[src/rtl/cam_pkg.sv]
// rtl/cam_pkg.sv - shared constants for the camera pixel capture block
package cam_pkg;

  localparam int RGB565_W = 16;

  localparam logic [1:0] ST_IDLE       = 2'd0;
  localparam logic [1:0] ST_SYNC       = 2'd1;
  localparam logic [1:0] ST_WAIT_FRAME = 2'd2;
  localparam logic [1:0] ST_ACTIVE     = 2'd3;

endpackage

[src/rtl/cam_byte_pack.sv]
// rtl/cam_byte_pack.sv - pairs camera bytes into RGB565 pixels and holds them in a
// single-entry output register with drop-on-full overflow tracking
module cam_byte_pack
  import cam_pkg::*;
#(
  parameter int COL_BITS = 10,
  parameter int ROW_BITS = 9
) (
  input  logic                clk,
  input  logic                resetn,
  input  logic                byte_en,
  input  logic                line_clr,
  input  logic [7:0]          byte_dat,
  input  logic                keep,
  input  logic                sof_in,
  input  logic [COL_BITS-1:0] col_in,
  input  logic [ROW_BITS-1:0] row_in,
  input  logic                pix_ready,
  input  logic                ovf_clr,
  output logic                pair_done,
  output logic [RGB565_W-1:0] pix_data,
  output logic                pix_valid,
  output logic                pix_sof,
  output logic [COL_BITS-1:0] pix_col,
  output logic [ROW_BITS-1:0] pix_row,
  output logic                overflow
);

  logic       phase;
  logic [7:0] hi_byte;
  logic       load;
  logic       slot_free;

  assign pair_done = byte_en && phase;
  assign load      = pair_done && keep;
  // a transfer in the same cycle frees the slot for the incoming pixel
  assign slot_free = !pix_valid || pix_ready;

  always_ff @(posedge clk or negedge resetn) begin
    if (!resetn) begin
      phase   <= 1'b0;
      hi_byte <= '0;
    end else if (line_clr) begin
      phase <= 1'b0;
    end else if (byte_en) begin
      phase <= !phase;
      if (!phase) hi_byte <= byte_dat;
    end
  end

  always_ff @(posedge clk or negedge resetn) begin
    if (!resetn) begin
      pix_data  <= '0;
      pix_valid <= 1'b0;
      pix_sof   <= 1'b0;
      pix_col   <= '0;
      pix_row   <= '0;
      overflow  <= 1'b0;
    end else begin
      if (load && slot_free) begin
        pix_data  <= {hi_byte, byte_dat};
        pix_valid <= 1'b1;
        pix_sof   <= sof_in;
        pix_col   <= col_in;
        pix_row   <= row_in;
      end else if (pix_valid && pix_ready) begin
        pix_valid <= 1'b0;
      end
      // a fresh drop wins over a same-cycle clear
      if (load && !slot_free) overflow <= 1'b1;
      else if (ovf_clr)       overflow <= 1'b0;
    end
  end

endmodule

[src/rtl/cam_pixel_capture.sv]
// rtl/cam_pixel_capture.sv - DVP camera capture: frame FSM and pixel counters;
// CAM_PIXEL_DECIMATE_EN selects 2x2 decimated output
module cam_pixel_capture
  import cam_pkg::*;
#(
  parameter int COL_BITS = 10,
  parameter int ROW_BITS = 9
) (
  input  logic                clk,
  input  logic                resetn,
  input  logic                cap_en,
  input  logic                cam_vsync,
  input  logic                cam_href,
  input  logic [7:0]          cam_dat,
  output logic [RGB565_W-1:0] pix_data,
  output logic                pix_valid,
  input  logic                pix_ready,
  output logic                pix_sof,
  output logic [COL_BITS-1:0] pix_col,
  output logic [ROW_BITS-1:0] pix_row,
  output logic                frame_done,
  output logic                overflow,
  input  logic                ovf_clr
);

  logic                rv, rh, rv_q, rh_q;
  logic [7:0]          rd;
  logic [1:0]          state, state_nxt;
  logic [COL_BITS-1:0] col, col_out;
  logic [ROW_BITS-1:0] row, row_out;
  logic                sof_pending;
  logic                keep, pair_done;
  logic                rv_rise, rv_fall, rh_fall;
  logic                active, byte_en, line_end, frame_start;

  always_ff @(posedge clk or negedge resetn) begin
    if (!resetn) begin
      rv   <= 1'b0;
      rh   <= 1'b0;
      rd   <= '0;
      rv_q <= 1'b0;
      rh_q <= 1'b0;
    end else begin
      rv   <= cam_vsync;
      rh   <= cam_href;
      rd   <= cam_dat;
      rv_q <= rv;
      rh_q <= rh;
    end
  end

  assign rv_rise     = rv && !rv_q;
  assign rv_fall     = !rv && rv_q;
  assign rh_fall     = !rh && rh_q;
  assign active      = (state == ST_ACTIVE);
  assign byte_en     = active && rh;
  assign line_end    = active && rh_fall;
  assign frame_start = (state == ST_WAIT_FRAME) && rv_fall && cap_en;

  always_comb begin
    state_nxt = state;
    case (state)
      ST_IDLE:       state_nxt = ST_SYNC;
      ST_SYNC:       if (rv_rise) state_nxt = ST_WAIT_FRAME;
      ST_WAIT_FRAME: if (rv_fall) state_nxt = ST_ACTIVE;
      ST_ACTIVE:     if (rv_rise) state_nxt = ST_WAIT_FRAME;
      default:       state_nxt = ST_IDLE;
    endcase
    if (!cap_en) state_nxt = ST_IDLE;
  end

  always_ff @(posedge clk or negedge resetn) begin
    if (!resetn) begin
      state       <= ST_IDLE;
      col         <= '0;
      row         <= '0;
      sof_pending <= 1'b0;
      frame_done  <= 1'b0;
    end else begin
      state      <= state_nxt;
      frame_done <= active && rv_rise && cap_en;
      if (frame_start) begin
        col         <= '0;
        row         <= '0;
        sof_pending <= 1'b1;
      end else if (line_end) begin
        col <= '0;
        if (row != '1) row <= row + ROW_BITS'(1);
      end else if (pair_done) begin
        col <= col + COL_BITS'(1);
        if (keep) sof_pending <= 1'b0;
      end
    end
  end

`ifdef CAM_PIXEL_DECIMATE_EN
  assign keep    = !col[0] && !row[0];
  assign col_out = {1'b0, col[COL_BITS-1:1]};
  assign row_out = {1'b0, row[ROW_BITS-1:1]};
`else
  assign keep    = 1'b1;
  assign col_out = col;
  assign row_out = row;
`endif

  cam_byte_pack #(
    .COL_BITS(COL_BITS),
    .ROW_BITS(ROW_BITS)
  ) u_pack (
    .clk       (clk),
    .resetn    (resetn),
    .byte_en   (byte_en),
    .line_clr  (line_end || frame_start),
    .byte_dat  (rd),
    .keep      (keep),
    .sof_in    (sof_pending),
    .col_in    (col_out),
    .row_in    (row_out),
    .pix_ready (pix_ready),
    .ovf_clr   (ovf_clr),
    .pair_done (pair_done),
    .pix_data  (pix_data),
    .pix_valid (pix_valid),
    .pix_sof   (pix_sof),
    .pix_col   (pix_col),
    .pix_row   (pix_row),
    .overflow  (overflow)
  );

endmodule

[config.mk]
export PLATFORM = ihp-sg13g2
export DESIGN_NAME = cam_pixel_capture
export DESIGN_NICKNAME = d
export VERILOG_FILES = /design/src/rtl/cam_pkg.sv /design/src/rtl/cam_byte_pack.sv /design/src/rtl/cam_pixel_capture.sv
export SDC_FILE = /design/constraint.sdc
export NUM_CORES = 1
export LEC_CHECK = 0
export ABC_AREA = 0
export ABC_CLOCK_PERIOD_IN_PS = 1500
export BUFFER_PORTS_ARGS = -buffer_cell sg13g2_buf_2
export CAP_MARGIN = 20
export CORE_MARGIN = 18
export CORE_UTILIZATION = 28
export CTS_CLUSTER_SIZE = 6
export DETAILED_ROUTE_END_ITERATION = 7
export PLACE_DENSITY = 0.54
export SLEW_MARGIN = 20
export SYNTH_ARGS = -nofsm -noshare
export SYNTH_HDL_FRONTEND = slang
export SYNTH_SLANG_ARGS = --single-unit
export TNS_END_PERCENT = 50
[constraint.sdc]
create_clock -name clk -period 1.5 [get_ports clk]
set_input_delay 0.075 -clock clk [delete_from_list [all_inputs] [get_ports clk]]
set_output_delay 0.075 -clock clk [all_outputs]
set_load 0.05 [all_outputs]
[ihp-sg13g2_excerpts/config.mk]
# From ihp-sg13g2/config.mk (excerpt)
# The design's config.mk overrides what is set with ?=.
export DONT_USE_CELLS += \
sg13g2_lgcp_1 \
sg13g2_sighold \
sg13g2_slgcp_1 \
sg13g2_dfrbp_2
export IO_PLACER_V ?= Metal2
export IO_PLACER_H ?= Metal3
export CORE_MARGIN ?= 17.5
export PLACE_DENSITY ?= 0.65
export MIN_ROUTING_LAYER    ?= Metal2
export MAX_ROUTING_LAYER    ?= Metal5
[ihp-sg13g2_excerpts/tech.lef]
# From ihp-sg13g2/lef/sg13g2_tech.lef (excerpt)
LAYER Metal2
  TYPE ROUTING ;
  DIRECTION VERTICAL ;
  PITCH 0.48 ;
  WIDTH 0.20 ;
END Metal2
LAYER Metal3
  TYPE ROUTING ;
  DIRECTION HORIZONTAL ;
  PITCH 0.42 ;
  WIDTH 0.20 ;
END Metal3
LAYER Metal4
  TYPE ROUTING ;
  DIRECTION VERTICAL ;
  PITCH 0.48 ;
  WIDTH 0.20 ;
END Metal4
LAYER Metal5
  TYPE ROUTING ;
  DIRECTION HORIZONTAL ;
  PITCH 0.42 ;
  WIDTH 0.20 ;
END Metal5
# From ihp-sg13g2/lef/sg13g2_stdcell.lef (excerpt)
SITE CoreSite
  CLASS CORE ;
  SIZE 0.48 BY 3.78 ;
END CoreSite
[ihp-sg13g2_excerpts/setRC.tcl]
# From ihp-sg13g2/setRC.tcl (excerpt)
# Resistance in kohm and capacitance in pF, per um of wire. Final timing uses extracted values instead.
set_layer_rc -layer Metal2 -resistance 2.53519E-03 -capacitance 1.69121E-04
set_layer_rc -layer Metal3 -resistance 1.54329E-03 -capacitance 1.82832E-04
set_layer_rc -layer Metal4 -resistance 6.31424E-04 -capacitance 1.66454E-04
set_layer_rc -layer Metal5 -resistance 6.84051E-04 -capacitance 8.57431E-05
set_wire_rc -signal -resistance 2.07259E-03 -capacitance 1.73072E-04
set_wire_rc -clock -resistance 2.48603E-03 -capacitance 1.44812E-04
[ihp-sg13g2_excerpts/cells.lib]
/* Excerpt of the cell library that the flow read, with its values unchanged. Cells: for some kinds
   of gate, the type with the most instances after synthesis. Some cells of the worst setup path
   after synthesis are included. Some of that path's arcs have their delay table, in full. Where
   several tables fit an arc's edges, the slowest sets its delay; tables that set no delay on this
   path are left out. Other cells, attributes and tables are omitted. */
/* ihp-sg13g2/lib/sg13g2_stdcell_typ_1p20V_25C.lib */
library (sg13g2_stdcell_typ_1p20V_25C) {
  delay_model : table_lookup;
  capacitive_load_unit (1,pf);
  leakage_power_unit : "1pW";
  time_unit : "1ns";
  voltage_unit : "1V";
  nom_temperature : 25;
  nom_voltage : 1.2;
  operating_conditions (sg13g2_stdcell_typ_1p20V_25C) {
    process : 1;
    temperature : 25;
    voltage : 1.2;
  }
  lu_table_template (TIMING_DELAY_7x7ds1) {
    variable_1 : input_net_transition;
    variable_2 : total_output_net_capacitance;
  }
  cell (sg13g2_buf_8) {
    area : 23.5872;
    pin (X) {
      direction : "output";
      function : "A";
      max_capacitance : 2.4;
      timing () {
        related_pin : "A";
        timing_sense : positive_unate;
        timing_type : combinational;
        cell_rise (TIMING_DELAY_7x7ds1) {
          index_1 ("0.0186, 0.0966, 0.174, 0.3294, 0.6408, 1.263, 2.5074");
          index_2 ("0.001, 0.1872, 0.312, 0.5184, 0.864, 1.44, 2.4");
          values ( \
            "0.0558704, 0.128711, 0.172578, 0.244419, 0.365035, 0.565099, 0.898737", \
            "0.0936785, 0.167695, 0.211413, 0.283443, 0.403843, 0.604508, 0.938082", \
            "0.118276, 0.194256, 0.23788, 0.309986, 0.430223, 0.630608, 0.964049", \
            "0.153844, 0.234287, 0.277558, 0.348997, 0.468887, 0.668695, 1.00243", \
            "0.202884, 0.292883, 0.335451, 0.406911, 0.526009, 0.725633, 1.05896", \
            "0.269509, 0.377137, 0.419155, 0.489546, 0.608051, 0.806617, 1.13888", \
            "0.359444, 0.487487, 0.536873, 0.606497, 0.725066, 0.923544, 1.25452" \
          );
        }
      }
    }
    pin (A) {
      direction : "input";
      capacitance : 0.00856578;
      rise_capacitance : 0.00870885;
      fall_capacitance : 0.00842272;
    }
  }
  cell (sg13g2_dfrbpq_1) {
    area : 48.9888;
    cell_leakage_power : 510.516;
    pin (Q) {
      direction : "output";
      function : "IQ";
      max_capacitance : 0.3;
      timing () {
        related_pin : "CLK";
        timing_sense : non_unate;
        timing_type : rising_edge;
        cell_rise (TIMING_DELAY_7x7ds1) {
          index_1 ("0.0186, 0.0966, 0.174, 0.3294, 0.6408, 1.263, 2.5074");
          index_2 ("0.001, 0.0234, 0.039, 0.0648, 0.108, 0.18, 0.3");
          values ( \
            "0.156312, 0.221556, 0.264872, 0.336742, 0.456284, 0.655461, 0.98727", \
            "0.193883, 0.259702, 0.303134, 0.374646, 0.494267, 0.693571, 1.02603", \
            "0.219552, 0.28525, 0.328671, 0.400172, 0.519756, 0.718981, 1.05283", \
            "0.258003, 0.323679, 0.367198, 0.438686, 0.558207, 0.75734, 1.0894", \
            "0.313349, 0.378983, 0.422406, 0.494019, 0.613563, 0.812697, 1.14462", \
            "0.389671, 0.455303, 0.498808, 0.570266, 0.689911, 0.889149, 1.22102", \
            "0.492522, 0.55849, 0.601935, 0.673454, 0.793027, 0.992345, 1.32417" \
          );
        }
      }
    }
    pin (CLK) {
      direction : "input";
      capacitance : 0.00276968;
      rise_capacitance : 0.00296935;
      fall_capacitance : 0.00253673;
    }
    pin (D) {
      direction : "input";
      capacitance : 0.00141962;
      rise_capacitance : 0.00140953;
      fall_capacitance : 0.00142972;
    }
    pin (RESET_B) {
      direction : "input";
      capacitance : 0.00508666;
      rise_capacitance : 0.00509659;
      fall_capacitance : 0.00507838;
    }
    ff (IQ,IQN) {
      clear : "RESET_B'";
      clocked_on : "CLK";
      next_state : "D";
    }
  }
  cell (sg13g2_mux2_1) {
    area : 18.144;
    cell_leakage_power : 246.339;
    pin (X) {
      direction : "output";
      function : "(!S*A0)+(S*A1)";
      max_capacitance : 0.3;
      timing () {
        related_pin : "S";
        timing_sense : negative_unate;
        timing_type : combinational;
        when : "(A0 * !A1)";
        cell_fall (TIMING_DELAY_7x7ds1) {
          index_1 ("0.0186, 0.0966, 0.174, 0.3294, 0.6408, 1.263, 2.5074");
          index_2 ("0.001, 0.0234, 0.039, 0.0648, 0.108, 0.18, 0.3");
          values ( \
            "0.138607, 0.204684, 0.240811, 0.299048, 0.395457, 0.555442, 0.821987", \
            "0.171992, 0.237997, 0.274246, 0.332492, 0.428918, 0.58914, 0.855724", \
            "0.193266, 0.259153, 0.295551, 0.353757, 0.450214, 0.610351, 0.876965", \
            "0.223782, 0.289763, 0.326061, 0.384371, 0.480781, 0.640974, 0.90745", \
            "0.268417, 0.334422, 0.370815, 0.429111, 0.525507, 0.685743, 0.952196", \
            "0.330238, 0.396961, 0.433315, 0.491585, 0.588106, 0.748273, 1.01484", \
            "0.412935, 0.481315, 0.517845, 0.576458, 0.672935, 0.833431, 1.0999" \
          );
        }
      }
    }
    pin (A0) {
      direction : "input";
      capacitance : 0.00278055;
      rise_capacitance : 0.00282301;
      fall_capacitance : 0.00273808;
    }
    pin (A1) {
      direction : "input";
      capacitance : 0.00288461;
      rise_capacitance : 0.0029269;
      fall_capacitance : 0.00284232;
    }
    pin (S) {
      direction : "input";
      capacitance : 0.00505031;
      rise_capacitance : 0.00509659;
      fall_capacitance : 0.00500403;
    }
  }
  cell (sg13g2_nor2_1) {
    area : 7.2576;
    cell_leakage_power : 82.9235;
    pin (Y) {
      direction : "output";
      function : "!(A+B)";
      max_capacitance : 0.3;
    }
    pin (A) {
      direction : "input";
      capacitance : 0.00304068;
      rise_capacitance : 0.00301218;
      fall_capacitance : 0.00306918;
    }
    pin (B) {
      direction : "input";
      capacitance : 0.00291906;
      rise_capacitance : 0.00299277;
      fall_capacitance : 0.00284534;
    }
  }
}
* Cells and area after synthesis, for the excerpt's cell types
** Instances and area
- dfrbpq_1 :: number 82, area 4017.1 µm²
- mux2_1 :: number 48, area 870.9 µm²
- nor2_1 :: number 18, area 130.6 µm²
- buf_8 :: number 4, area 94.3 µm²
- other types (26) :: number 86, area 863.7 µm²
- total :: number 238, area 5976.6 µm²

* Worst setup path after synthesis, arc by arc
OpenSTA, ideal clock, no wires.
** Start of the path
- Kind :: reg2reg
- Launch clock arrival :: 0.0000 ns
** Arcs
- dfrbpq_1 :: timing arc CLK to Q, edge in and out rise to rise, input slew 0.0000 ns, fanout 4, load capacitance 0.0172 pF, arc delay 0.1946 ns, arrival at the output 0.1946 ns
- and4_1 :: timing arc D to X, edge in and out rise to rise, input slew 0.0795 ns, fanout 5, load capacitance 0.0170 pF, arc delay 0.2208 ns, arrival at the output 0.4154 ns
- and2_1 :: timing arc A to X, edge in and out rise to rise, input slew 0.0923 ns, fanout 1, load capacitance 0.0087 pF, arc delay 0.1207 ns, arrival at the output 0.5360 ns
- buf_8 :: timing arc A to X, edge in and out rise to rise, input slew 0.0503 ns, fanout 9, load capacitance 0.0567 pF, arc delay 0.0932 ns, arrival at the output 0.6292 ns
- buf_8 :: timing arc A to X, edge in and out rise to rise, input slew 0.0425 ns, fanout 10, load capacitance 0.0510 pF, arc delay 0.0871 ns, arrival at the output 0.7163 ns
- mux2_1 :: timing arc S to X, edge in and out rise to fall, input slew 0.0394 ns, fanout 1, load capacitance 0.0014 pF, arc delay 0.1488 ns, arrival at the output 0.8651 ns
** End of the path
- Arrival :: 0.8651 ns
- Data required time :: 1.3766 ns
- Path slack :: 0.5115 ns

==> impl_metrics.json <==
{
  "ir_drop_mv": 8.600,
  "cts-resized-gates": 0,
  "crit_chain": "and4_1 -> and2_1 -> buf_1 -> mux2_1",
  "io_pins": 54,
  "clkSinkCount": 82,
  "yosysWarnings": 1,
  "end_kind": "flop",
  "r2r-end": "u_pack.pix_sof",
  "reg2reg_depth": 4,
  "ant_nets": 0,
  "synth_cell_types": 30,
  "drt-pass1-iter-count": 4,
  "hold_slack_ps": 34.26,
  "grt_pass1_wl_mm": 15.40,
  "maxCapViolCount": 0,
  "start_util_pct": 28.61,
  "startpoint_type": "flop",
  "slowest_delay_ps": 250,
  "grt_overflow_total": 0,
  "min_path_type": "primary input to async pin",
  "worst-r2r-setup-slack_ps": 250,
  "diodes": 0,
  "fmax_mhz": 801.2,
  "via_per_inst": 5.801,
  "seq_area_frac_synth_pct": 67.21,
  "tap_cells": 0,
  "h-tree-depth": 4,
  "tns_ps": 0,
  "clockBufferDepth": 2,
  "drt_iter0_drc": 67,
  "routedWlPerCell_um": 27.71,
  "drv_fanout": 1,
  "path_max_fanout": 8,
  "violations": "max-fanout violations",
  "worstMarginPinSlew_ps": 331.5,
  "slew_headroom_pct": 86.78,
  "worstPathRequired_ps": 1680,
  "fp-row-count": 38,
  "port_buffers": 53,
  "cts_root_buf": "buf_8",
  "die_area_um2": 33160,
  "vias": 2036,
  "grt_pass1_vias": 2216,
  "avgSynthCellArea_um2": 25.11,
  "ys_seq_elements": 82,
  "wl_mm": 9.725,
  "grt_max_degree": 17,
  "pre_cts_ws_ps": 213.8,
  "cts_buffers": 17,
  "outcome": "finished, violations left",
  "fin_crit_ps": 1248,
  "reg2reg_from": "u_pack.phase",
  "insertion_delay_ps": 290,
  "synth_cells": 238,
  "place.gp.congestion": 0.4900,
  "grt_usage_pct": 4.249,
  "syn-num-nets": 253,
  "area_growth_syn_to_layout_pct": 26.11,
  "arrival_ps": 1430,
  "critPathKind": "flop to flop",
  "finalCritPeriodShare_pct": 83.20,
  "p_per_area_nw_per_um2": 968.0,
  "leakage_nw": 891.7,
  "drc": 0,
  "hold_viol": 0,
  "antenna_found_initial": 0,
  "rsz0062_at_grt": "false",
  "setup_slack_ps": 251.9,
  "final_nets": 354,
  "dpl.hpwl_mm": 7.236,
  "p_total_mw": 7.296,
  "dieWidth_um": 182.1,
  "die-height_um": 182.1,
  "tritoncts": "built",
  "fin_worst_skew_ps": 10.14,
  "clkTransAtPathRegs_ps": 30,
  "core-area_um2": 20890,
  "final_layout_size_suffix_gt1_share_pct": 21.94,
  "slew_violations": 0,
  "synth_area_um2": 5977,
  "setup_viol": 0,
  "cp_slowest_cell": "and4_1"
}
[state kept, by name (all words and copies together), names as in the netlist, 2 cells and up]
name             flops
col                 10
rd                   8
row                  9
state                2
u_pack.hi_byte       8
u_pack.pix_col      10
u_pack.pix_data     16
u_pack.pix_row       9
[layout make-up]
type / count / area (um^2)
Fill cell: 1280 / 13350
Sequential cell: 82 / 4017
Multi-Input combinational cell: 140 / 1791
Timing Repair Buffer: 89 / 854.6
Clock buffer: 17 / 749.3
Clock inverter: 14 / 76.20
Inverter: 9 / 48.99
[per-layer routing]
metal	vias up	track usage (%)	wire [um]
Metal2	923	9.913	4934
Metal4	0	0	6
Metal3	4	7.354	4783
Metal5	-	0	0
Metal1	1109	-	-
[cells by family (layout without fill, tap and decap cells)]
group | Yosys count | in the layout | synth area share (%)
compound gates | 14 | 14 | 2.338
xor+xnor | 11 | 11 | 2.672
buf+inv | 16 | 129 | 2.823
flops | 82 | 82 | 67.21
mux | 48 | 48 | 14.57
simple gates | 67 | 67 | 10.38
[how the worst max path moves through the flow]
stage / slack, ps / startpoint / to
floorplan: 510 / u_pack.phase / u_pack.pix_col[0]
global placement: 260 / u_pack.phase / u_pack.pix_row[6]
detailed placement: 210 / rh / u_pack.pix_sof
CTS: 220 / rh / u_pack.pix_sof
global route: 150 / state[0] / u_pack.pix_row[8]
finish: 250 / u_pack.phase / u_pack.pix_sof
[through the flow]
step | std cells | utilization, % | area (um^2)
final | 351 | 36.08 | 7537
after global routing | 351 | 36.08 | 7537
after CTS | 351 | 36.08 | 7537
after detailed placement | 308 | 31.19 | 6516
after global placement | 308 | 31.19 | 6516
after floorplan | 238 | - | 5977
[cell usage in the layout (no fill, tap or decap), types with 2 or more instances in the layout]
| cell type | synthesis | final |
|---|---|---|
| a21o_1 | 2 | 2 |
| a21oi_1 | 7 | 7 |
| and2_1 | 5 | 5 |
| and3_1 | 3 | 3 |
| buf_1 | 1 | 22 |
| buf_16 | 0 | 16 |
| buf_2 | 2 | 55 |
| dfrbpq_1 | 82 | 82 |
| dlygate4sd3_1 | 0 | 12 |
| inv_1 | 9 | 23 |
| mux2_1 | 48 | 48 |
| nand2_1 | 7 | 7 |
| nand2b_1 | 3 | 3 |
| nand3_1 | 4 | 4 |
| nand3b_1 | 2 | 2 |
| nand4_1 | 6 | 6 |
| nor2_1 | 18 | 18 |
| nor2_2 | 2 | 2 |
| nor3_1 | 7 | 7 |
| nor4_1 | 2 | 2 |
| o21ai_1 | 4 | 4 |
| or2_1 | 2 | 2 |
| xnor2_1 | 7 | 7 |
| xor2_1 | 4 | 4 |
[cell usage after synthesis]
master    number  area (um^2)
dfrbpq_1      82         4017
mux2_1        48        870.9
nor2_1        18        130.6
inv_1          9        48.99
a21oi_1        7        63.50
nand2_1        7        50.80
nor3_1         7        63.50
xnor2_1        7        101.6
nand4_1        6        65.32
and2_1         5        45.36
buf_8          4        94.35
nand3_1        4        36.29
o21ai_1        4        36.29
xor2_1         4        58.06
and3_1         3        38.10
nand2b_1       3        27.22
a21o_1         2        25.40
buf_2          2        18.14
nand3b_1       2        25.40
nor2_2         2        21.77
nor4_1         2        21.77
or2_1          2        18.14
a221oi_1       1        14.52
and2_2         1        10.89
and4_1         1        14.52
and4_2         1        16.33
buf_1          1        7.258
nor2b_1        1        9.072
nor2b_2        1        12.70
or3_1          1        12.70
[report_power, final]
| part | total (mW) | internal (mW) | switching, mW |
|---|---|---|---|
| logic | 1.05 | 0.409 | 0.644 |
| clock network | 2.35 | 1.62 | 0.722 |
| registers | 3.90 | 3.66 | 0.237 |
| total | 7.30 | 5.69 | 1.60 |
[worst max-delay path: cells and delay by family, from the launching register on]
kind	cells	cell delay [ps]
AND/OR/NAND/NOR	2	470
multiplexers	1	210
flip-flops	1	220
buffers and inverters	1	240
[what timing repair did]
action / CTS / global route
setup buffers: 0 / 0
hold buffers: 12 / 0
hold endpoints to repair: 14 / 0
Power figures use the tool's default switching activity.
